## src/rtl/handshake_tx_arbiter.sv

```systemverilog
// handshake_tx_arbiter: round-robin arbiter over NUM_CLIENTS requesters feeding
// a single 4-phase req/ack sender toward a receiver in another clock domain.

// Per-client slice: flags an all-ones word and produces the accept pulse.
module handshake_tx_arbiter_lane #(
  parameter int DATA_WIDTH = 4,
  parameter int GW         = 2,
  parameter int IDX        = 0
) (
  input  logic                  clk,
  input  logic                  rst,
  input  logic [DATA_WIDTH-1:0] word,
  input  logic [GW-1:0]         sel,
  input  logic                  take,
  output logic                  ones,
  output logic                  ready
);
  localparam logic [GW-1:0] MY_ID = GW'(IDX);

  assign ones = &word;

  // one-cycle accept pulse on the edge this lane's word is taken or dropped
  always_ff @(posedge clk) begin
    if (rst) ready <= 1'b0;
    else     ready <= take && (sel == MY_ID);
  end
endmodule

module handshake_tx_arbiter #(
  parameter int DATA_WIDTH  = 4,
  parameter int NUM_CLIENTS = 4,
  parameter int ACK_TIMEOUT = 255
) (
  input  logic                              clk,
  input  logic                              rst,
  input  logic [NUM_CLIENTS-1:0]            cli_valid,
  input  logic [NUM_CLIENTS*DATA_WIDTH-1:0] cli_data,
  output logic [NUM_CLIENTS-1:0]            cli_ready,
  output logic                              req_out,
  output logic [DATA_WIDTH-1:0]             data_out,
  input  logic                              ack_in,
  output logic [$clog2(NUM_CLIENTS)-1:0]    grant_id,
  output logic                              busy,
  output logic                              done_pulse,
  output logic                              reject_pulse,
  output logic                              timeout_pulse
);
  localparam int GW = $clog2(NUM_CLIENTS);
  localparam int SW = GW + 1;
  localparam int CW = $clog2(ACK_TIMEOUT + 1);
  localparam logic [CW-1:0] TMO      = CW'(ACK_TIMEOUT);
  localparam logic [GW-1:0] LAST_CLI = GW'(NUM_CLIENTS - 1);
  localparam logic [SW-1:0] NCLI     = SW'(NUM_CLIENTS);

  typedef enum logic [1:0] {
    IDLE         = 2'd0,
    REQ_HIGH     = 2'd1,
    WAIT_ACK_LOW = 2'd2
  } state_t;

  state_t state, state_nx;

  logic [NUM_CLIENTS-1:0][DATA_WIDTH-1:0] cli_words;
  logic [NUM_CLIENTS-1:0]                 lane_ones;
  logic [GW-1:0]                          last_grant;
  logic [GW-1:0]                          sel;
  logic [GW-1:0]                          cand;
  logic [SW-1:0]                          sum;
  logic                                   found;
  logic                                   ack_m, ack_s;
  logic [CW-1:0]                          wait_cnt;
  logic                                   timed_out;
  logic                                   do_grant, do_reject, do_tmo, do_done;
  logic                                   take;
  logic [DATA_WIDTH-1:0]                  sel_word;
  logic                                   sel_ones;

  assign cli_words = cli_data;
  assign sel_word  = cli_words[sel];
  assign sel_ones  = lane_ones[sel];
  assign take      = do_grant | do_reject;

  for (genvar i = 0; i < NUM_CLIENTS; i++) begin : g_lane
    handshake_tx_arbiter_lane #(
      .DATA_WIDTH (DATA_WIDTH),
      .GW         (GW),
      .IDX        (i)
    ) u_lane (
      .clk   (clk),
      .rst   (rst),
      .word  (cli_words[i]),
      .sel   (sel),
      .take  (take),
      .ones  (lane_ones[i]),
      .ready (cli_ready[i])
    );
  end

  // two-flop synchronizer; nothing downstream looks at raw ack_in
  always_ff @(posedge clk) begin
    if (rst) begin
      ack_m <= 1'b0;
      ack_s <= 1'b0;
    end else begin
      ack_m <= ack_in;
      ack_s <= ack_m;
    end
  end

  // round-robin search starting one past the last served client
  always_comb begin
    sel   = last_grant;
    found = 1'b0;
    sum   = '0;
    cand  = '0;
    for (int k = 1; k <= NUM_CLIENTS; k++) begin
      sum = {1'b0, last_grant} + SW'(k);
      if (sum >= NCLI) sum = sum - NCLI;
      cand = sum[GW-1:0];
      if (!found && cli_valid[cand]) begin
        found = 1'b1;
        sel   = cand;
      end
    end
  end

  // next-state and one-shot event decode
  always_comb begin
    state_nx  = state;
    do_grant  = 1'b0;
    do_reject = 1'b0;
    do_tmo    = 1'b0;
    do_done   = 1'b0;
    unique case (state)
      IDLE: begin
        if (found) begin
          if (sel_ones) begin
            do_reject = 1'b1;
          end else begin
            do_grant = 1'b1;
            state_nx = REQ_HIGH;
          end
        end
      end
      REQ_HIGH: begin
        // a real ack wins over a coincident timeout
        if (ack_s) begin
          state_nx = WAIT_ACK_LOW;
        end else if (wait_cnt == TMO) begin
          do_tmo   = 1'b1;
          state_nx = WAIT_ACK_LOW;
        end
      end
      WAIT_ACK_LOW: begin
        if (!ack_s) begin
          state_nx = IDLE;
          do_done  = !timed_out;
        end
      end
      default: state_nx = IDLE;
    endcase
  end

  // state register, busy flag and status pulses
  always_ff @(posedge clk) begin
    if (rst) begin
      state         <= IDLE;
      busy          <= 1'b0;
      done_pulse    <= 1'b0;
      reject_pulse  <= 1'b0;
      timeout_pulse <= 1'b0;
    end else begin
      state         <= state_nx;
      busy          <= (state_nx != IDLE);
      done_pulse    <= do_done;
      reject_pulse  <= do_reject;
      timeout_pulse <= do_tmo;
    end
  end

  // grant bookkeeping: word/id are captured once and held until back in IDLE
  always_ff @(posedge clk) begin
    if (rst) begin
      last_grant <= LAST_CLI;
      data_out   <= '0;
      grant_id   <= '0;
    end else begin
      if (take) last_grant <= sel;
      if (do_grant) begin
        data_out <= sel_word;
        grant_id <= sel;
      end
    end
  end

  // request line, ack wait counter and timeout flag for the current transfer
  always_ff @(posedge clk) begin
    if (rst) begin
      req_out   <= 1'b0;
      wait_cnt  <= '0;
      timed_out <= 1'b0;
    end else if (do_grant) begin
      req_out   <= 1'b1;
      wait_cnt  <= '0;
      timed_out <= 1'b0;
    end else if (state == REQ_HIGH) begin
      wait_cnt <= wait_cnt + CW'(1);
      if (state_nx == WAIT_ACK_LOW) req_out <= 1'b0;
      if (do_tmo) timed_out <= 1'b1;
    end
  end
endmodule

```

## config.mk

```make
export PLATFORM = ihp-sg13g2
export DESIGN_NAME = handshake_tx_arbiter
export DESIGN_NICKNAME = d
export VERILOG_FILES = /design/src/rtl/handshake_tx_arbiter.sv
export SDC_FILE = /design/constraint.sdc
export NUM_CORES = 1
export LEC_CHECK = 0
export BUFFER_PORTS_ARGS = -buffer_cell sg13g2_buf_2
export CAP_MARGIN = 0
export CORE_MARGIN = 24
export CORE_UTILIZATION = 42
export CTS_BUF_LIST = sg13g2_buf_8 sg13g2_buf_16
export CTS_CLUSTER_SIZE = 7
export DETAILED_ROUTE_END_ITERATION = 12
export MAX_ROUTING_LAYER = Metal4
export REMOVE_ABC_BUFFERS = 1
export SYNTH_ARGS = -nofsm -noshare
export SYNTH_HDL_FRONTEND = slang
export SYNTH_SLANG_ARGS = --single-unit
```

## constraint.sdc

```tcl
create_clock -name clk -period 3.35 [get_ports clk]
set_clock_uncertainty 0.2 [all_clocks]
set_input_delay 0.67 -clock clk [delete_from_list [all_inputs] [get_ports clk]]
set_output_delay 0.67 -clock clk [all_outputs]
set_load 0.02 [all_outputs]
```

==> results.cfg, run 1 <==
[pwr]
powerDensity_nw_per_um2 = 302
vdd_drop_max_uv = 1900
leakage_nw = 202

[yosys]
synthCells = 163
synthDominantCellAreaShare_pct = 51.2
yosysMostFrequentCell = dfrbpq_1
yosys-top-cells-count = dfrbpq_1 (30), nor2_1 (15), a21oi_1 (13)
ys_ff_latch = 30
ys_types = 29
yosysWarnings = 1
yosysSeqAreaShare_pct = 51.2
syn_area_um2 = 2870
synth_area_leaders = dfrbpq_1 (51%), mux4_1 (5.3%), a21oi_1 (4.1%), nor2_1 (3.8%), or3_1 (3.5%)
synth_area_leader_cell = dfrbpq_1
syn_area_per_cell_um2 = 17.6
ys.flop_type = dfrbpq_1

[placed_design]
dp.cells = 226
post-dp-hpwl_um = 4310
dpl_cell_area_um2 = 3370
place_congestion = 0.731
portBuffers = 37

[worst_setup_path]
cp_max_fo = 7
worst_setup_path_start_kind = input port
crit_type = in -> reg
crit_chain = buf_2, nand2b_1, a21oi_1, or3_1, buf_1, a221oi_1, or3_1, buf_1, nor2_1
r2r_slack_ns = 1.39
cp_slowest_stage_delay_ns = 0.38
required_ns = 3.20
crit_arrival_ns = 2.15
crit_slowest_cell = a221oi_1
end_kind = register

[sta]
tns_ns = 0
final-setup-viol-count = 0
timing.hold.ws_ns = 0.0551
slew_headroom_pct = 84.4
rsz0062_at_grt = no
maxSlewViolCount = 0
finalCriticalPeriod_ns = 2.31
worstMarginPinSlew_ns = 0.391
drv_fanout = 0
fin_crit_sh_pct = 68.9
final-hold-violation-count = 0
fmax_mhz = 433

[grt]
antenna_found_initial = 0
grt_usage_pct = 6.06
grt_start_max_net_pins = 9
grt.overflow.total = 0
grt_pass1_wl_um = 8290
grt_pass1_vias = 1350

[route]
wl_metal3_um = 2520
vias_per_cell = 5.54
metal2Wirelength_um = 2650
post_drt_wl_per_cell_um = 22.0
final_antenna_net_count = 0
drc = 0
firstDrtPassIters = 4
via_count = 1312
drt_iter0_drc = 76
wl_um = 5220
routed-wl-metal4_um = 54

[clocking]
clk_pin_slew_worst_paths_ns = 0.02
cts_made_buffers = 9
clkSinkCount = 30
clockBufferDepth = 2
clockRootBuffer = buf_8
cts_tree = built
cts_max_level = 3
post-cts-setup-buffers = 0
post_cts_resized = 0
clock_latency_ns = 0.17
cts_hold_repair.buffers = 0

[die]
die_w_um = 131
nWellTaps = 0
core-area_um2 = 6550
die_h_um = 131
rows = 21
start_util_pct = 43.8
die_area_um2 = 17100
pin_count = 38

[cells_and_area]
fin_nets = 260
syn2layout_area_growth_pct = 25.4
final_cells = 237
utilization_pct = 54.9
diodes = 0
layout-drive-gt1-share_pct = 20.3
fin_area_um2 = 3600

[worst_hold_path]
hold_path_class = reg -> reg

[flow_run]
cap_violations = 0

[status]
status = finished, final reports clean
## placed cells by master, fill, tap and decap left out, drive strengths merged, types with 8 or more instances in the layout
cell    Yosys  routed
o21ai       8       8
nand2b      8       8
inv         7       9
nor2       15      15
nand2      10      10
tiehi       1      30
or3         8       8
dfrbpq     30      30
nor3        9       9
buf        10      53
a21oi      13      13
## worst max-delay path, delay by kind of cell
kind,cells,cell delay [ns]
and+or+nand+nor,4,0.58
buffers and inverters,3,0.43
AOI/OAI and AO/OA,2,0.48
## final cells by class
cell class,instances,area [µm²]
clock inverters,2,10.9
inverters,7,38.1
repair buffers,44,386
clock buffers,9,212
flip-flops and latches,30,1470
fillers,378,2960
multi-input cells,115,1260
tie cells,30,218
## layer usage
layer   track usage [%]  up-vias  share of wire (%)
Metal2             9.97      585                 51
Metal5                -        -                  0
Metal3             7.72       16                 48
Metal1                -      711                  -
Metal4                0        0                1.0
## worst paths after layout
kind | from | endpoint | cells past startpoint
setup / recovery | cli_valid[0] | timed_out$_SDFFE_PP0P_ | 9
hold / removal | ack_m$_SDFF_PP0_ | ack_s$_SDFF_PP0_ | 1
setup reg to reg | last_grant[1]$_SDFFE_PP1P_ | timed_out$_SDFFE_PP0P_ | 8
hold reg to reg | ack_m$_SDFF_PP0_ | ack_s$_SDFF_PP0_ | 1
## metrics by stage
step	power [mW]	setup WS, ns
final	1.09	1.04
after global routing	1.14	0.929
after CTS	1.10	1.05
after detailed placement	0.791	0.873
after global placement	0.789	0.978
after floorplan	0.715	1.11
## report_power, final
part           internal (mW)  switching [mW]
sequential             0.544          0.0157
combinational          0.103           0.122
clock                  0.198           0.102
total                  0.846           0.240
## sequential cells by signal, summed over array words and instances, names as in the netlist, 2 cells and up
register and flops:
last_grant 2, data_out 4, grant_id 2, state 2, wait_cnt 8, g_lane.u_lane.ready 4
## cells by family after synthesis
kind of cell	after synthesis	share of synthesized area [%]
muxes	4	5.31
DFF	30	51.2
buffers and inverters	17	4.55
AOI/OAI and AO/OA	28	9.87
xor gates and xnor gates	8	4.05
and+or+nand+nor	75	24.7
other	1	0.253
Note: power is estimated with default switching activity, not from simulation.
==> run 2: changes to the inputs <==
==> constraint.sdc (replaced) <==
create_clock -name clk -period 2.3 [get_ports clk]
set_clock_uncertainty 0.2 [all_clocks]
set_input_delay 0.46 -clock clk [delete_from_list [all_inputs] [get_ports clk]]
set_output_delay 0.46 -clock clk [all_outputs]
set_load 0.02 [all_outputs]
==> results.cfg, run 2 (synthesis gave the netlist of run 1 again) <==
[cells_and_area]
final_common_cell = buf_2
layout-drive-gt1-share_pct = 20.0
utilization_pct = 55.2
top_regs = wait_cnt: 8 flops, data_out: 4 flops, g_lane.u_lane.ready: 4 flops
final_cell_mix = buf_2 (37), dfrbpq_1 (30), tiehi (30)
largest_reg_flops = 8
regMostFlops = wait_cnt
diodes = 0
syn2layout_area_growth_pct = 26.1
fin_nets = 263

[route]
firstDrtPassIters = 4
drt_iter0_drc = 90
post_drt_wl_per_cell_um = 22.0
routed-wl-metal4_um = 43
metal2Wirelength_um = 2610
via_count = 1288
wl_um = 5290
vias_per_cell = 5.37
wl_metal3_um = 2640
drc = 0
final_antenna_net_count = 0

[worst_setup_path]
crit_arrival_ns = 1.66
worst_setup_path_start_kind = input port
cp_max_fo = 8
r2r_slack_ns = 0.64
end_kind = register
required_ns = 2.14
crit_type = in -> reg

[placed_design]
post-dp-hpwl_um = 4410
place_congestion = 0.741
portBuffers = 37

[die]
pin_count = 38
nWellTaps = 0
rows = 21
core-area_um2 = 6550
start_util_pct = 43.8
die_w_um = 131
die_h_um = 131
die_area_um2 = 17100

[grt]
use_metal4_pct = 0
use_metal3_pct = 8.06
grt_pass1_vias = 1347
grt_start_max_net_pins = 9
antenna_found_initial = 0
top_usage_layer = Metal2
grt_pass1_wl_um = 8310
grt_usage_pct = 6.19
grt.overflow.total = 0
grt_util_metal2_pct = 9.92

[sta]
finalCriticalPeriod_ns = 1.82
maxSlewViolCount = 0
fmax_mhz = 551
timing.hold.ws_ns = 0.0546
slew_headroom_pct = 85.8
worstMarginPinSlew_ns = 0.356
drv_fanout = 0
tns_ns = 0
final-setup-viol-count = 0
final-hold-violation-count = 0
rsz0062_at_grt = no
fin_crit_sh_pct = 79.0

[clocking]
cts_tree = built
clockRootBuffer = buf_8
clkSinkCount = 30
clk_pin_slew_worst_paths_ns = 0.02
post-cts-setup-buffers = 0
cts_hold_repair.buffers = 0
clockBufferDepth = 2
clock_latency_ns = 0.17
cts_made_buffers = 9
post_cts_resized = 0
cts_max_level = 3

[worst_hold_path]
hold_path_class = reg -> reg

[flow_run]
cap_violations = 0

[pwr]
switching_share_pct = 21.8
pwr-share-seq_pct = 51.7
leakage_nw = 202
p_sw_uw = 345
powerDensity_nw_per_um2 = 437
clkPwrFrac_pct = 27.3
vdd_drop_max_uv = 2230
internal_power_mw = 1.24
p_comb_share_pct = 21.0

[status]
status = finished, final reports clean
-- run 2: final cells by class --
type / instances / area (µm²)
Clock buffer: 9 / 212
Clock inverter: 2 / 10.9
Fill cell: 362 / 2940
Inverter: 7 / 38.1
Multi-Input combinational cell: 115 / 1260
Sequential cell: 30 / 1470
Tie cell: 30 / 218
Timing Repair Buffer: 47 / 408
-- run 2: per-layer routing --
| layer | vias to the layer above | share of wire [%] |
|---|---|---|
| Metal3 | 4 | 50 |
| Metal4 | 0 | 0.81 |
| Metal1 | 721 | - |
| Metal5 | - | 0 |
| Metal2 | 563 | 49 |
-- run 2: critical path, stage by stage --
cell      delay (ns)
buf_2           0.07
nand2b_1        0.08
a21oi_1         0.14
or3_1           0.16
buf_1           0.21
buf_1           0.17
mux4_1          0.25
o21ai_1         0.05
a21oi_1         0.08
-- run 2: metrics by stage --
step	cells	instance area, µm²	setup slack [ns]	power [mW]
floorplan	182	2990	0.266	1.04
global placement	229	3390	0.357	1.16
detailed placement	229	3390	0.323	1.16
CTS	240	3620	0.504	1.59
global route	240	3620	0.387	1.65
finish	240	3620	0.484	1.58
-- run 2: final timing paths --
path	start	to	cells after the start
worst max-delay path	cli_valid[0]	data_out[0]$_SDFFE_PP0P_	9
worst min-delay path	ack_m$_SDFF_PP0_	ack_s$_SDFF_PP0_	1
worst max register to register	last_grant[1]$_SDFFE_PP1P_	data_out[0]$_SDFFE_PP0P_	8
worst min register to register	ack_m$_SDFF_PP0_	ack_s$_SDFF_PP0_	1
-- run 2: power groups by stage --
stage,logic (mW),clock network [mW],registers (mW)
floorplan,0.195,0,0.846
global placement,0.333,0,0.823
detailed placement,0.334,0,0.824
CTS,0.335,0.440,0.819
global route,0.371,0.460,0.823
finish,0.332,0.432,0.818
==> run 3: changes to the inputs <==
==> constraint.sdc (replaced) <==
create_clock -name clk -period 1.87 [get_ports clk]
set_clock_uncertainty 0.2 [all_clocks]
set_input_delay 0.374 -clock clk [delete_from_list [all_inputs] [get_ports clk]]
set_output_delay 0.374 -clock clk [all_outputs]
set_load 0.02 [all_outputs]
==> results.cfg, run 3 (synthesis gave the netlist of run 1 again) <==
[status]
status = finished, final reports clean

[cells_and_area]
utilization_pct = 55.5
final_cells = 242
final_common_cell = buf_2
top_regs = wait_cnt: 8 flops, data_out: 4 flops, g_lane.u_lane.ready: 4 flops
syn2layout_area_growth_pct = 26.8
ff_latch_area_um2 = 1470
fill_cells = 380
final_cell_mix = buf_2 (39), dfrbpq_1 (30), tiehi (30)
fin_area_um2 = 3640
fin_nets = 265
regMostFlops = wait_cnt
layout-drive-gt1-share_pct = 20.7
largest_reg_flops = 8
diodes = 0
multi_input_area_um2 = 1260

[route]
drt_iter0_drc = 82
post_drt_wl_per_cell_um = 21.8
final_antenna_net_count = 0
wl_um = 5280
drc = 0
firstDrtPassIters = 4
via_count = 1293
vias_per_cell = 5.34

[worst_setup_path]
path_common_cell = a21oi_1
crit_type = in -> reg
crit_slowest_cell = mux4_1
crit_chain = buf_2, nand2b_1, a21oi_1, or3_1, buf_1, mux4_1, o21ai_1, a21oi_1
worst_setup_path_start_kind = input port
cp_slowest_stage_delay_ns = 0.30
cp_max_fo = 8
r2r_slack_ns = 0.29
crit_arrival_ns = 1.47
end_kind = register
required_ns = 1.71

[clocking]
cts_made_buffers = 9
post_cts_resized = 0
post-cts-setup-buffers = 0
cts_hold_repair.buffers = 0
clkSinkCount = 30
cts_max_level = 3
clock_latency_ns = 0.16
clk_pin_slew_worst_paths_ns = 0.02
cts_tree = built
clockRootBuffer = buf_8
clockBufferDepth = 2

[pwr]
total_power_mw = 1.95
powerDensity_nw_per_um2 = 537
vdd_drop_max_uv = 4180
leakage_nw = 197

[die]
pin_count = 38
rows = 21
start_util_pct = 43.8
nWellTaps = 0
die_area_um2 = 17100
die_h_um = 131
die_w_um = 131
core-area_um2 = 6550

[sta]
rsz0062_at_grt = no
final-setup-viol-count = 0
fin_crit_sh_pct = 87.1
drv_fanout = 0
slew_headroom_pct = 88.0
final-hold-violation-count = 0
fmax_mhz = 614
setup_slack_ns = 0.240
maxSlewViolCount = 0
worstMarginPinSlew_ns = 0.302
finalCriticalPeriod_ns = 1.63

[worst_hold_path]
hold_path_class = reg -> reg

[placed_design]
dpl_cell_area_um2 = 3410
portBuffers = 37
dp.cells = 231
place_ws_ns = 0.0487
place_congestion = 0.719
post-dp-hpwl_um = 4370

[grt]
grt_usage_pct = 6.36
antenna_found_initial = 0
grt.overflow.total = 0
grt_pass1_vias = 1395
grt_pass1_wl_um = 8630
grt_start_max_net_pins = 9

[flow_run]
cap_violations = 0
-- run 3: layout make-up --
| type | instances | share of cell area, % |
|---|---|---|
| clock buffers | 9 | 5.84 |
| clock inverters | 2 | 0.299 |
| inverters | 7 | 1.05 |
| multi-input cells | 115 | 34.7 |
| flip-flops and latches | 30 | 40.4 |
| tie cells | 30 | 5.99 |
| repair buffers | 49 | 11.7 |
-- run 3: path summary, 6_finish.rpt --
| kind | from | to | cells after the start |
|---|---|---|---|
| setup / recovery | cli_valid[0] | data_out[1]$_SDFFE_PP0P_ | 8 |
| hold / removal | ack_m$_SDFF_PP0_ | ack_s$_SDFF_PP0_ | 1 |
| setup reg to reg | last_grant[1]$_SDFFE_PP1P_ | data_out[1]$_SDFFE_PP0P_ | 7 |
| hold reg to reg | ack_m$_SDFF_PP0_ | ack_s$_SDFF_PP0_ | 1 |
-- run 3: worst max-delay path: cells and delay by family --
kind	cells	cell delay, ns
buf+inv	2	0.31
mux	1	0.30
compound gates	3	0.27
simple gates	2	0.22
-- run 3: layer usage --
layer	vias to the layer above	routed length, µm	global-route usage, %
Metal5	-	0	-
Metal4	0	68	0
Metal1	725	-	-
Metal2	562	2690	10.9
Metal3	6	2520	7.80
-- run 3: per-stage QoR --
step           setup TNS, ns  hold slack, ns
3_5_place_dp               0          0.0494
3_3_place_gp               0          0.0477
2_1_floorplan         -0.814          0.0432
5_1_grt                    0          0.0609
4_1_cts                    0          0.0561
6_report                   0          0.0553
-- run 3: power breakdown --
part,internal (mW),switching (mW)
sequential,0.975,0.0309
clock,0.355,0.178
combinational,0.196,0.219
total,1.53,0.428
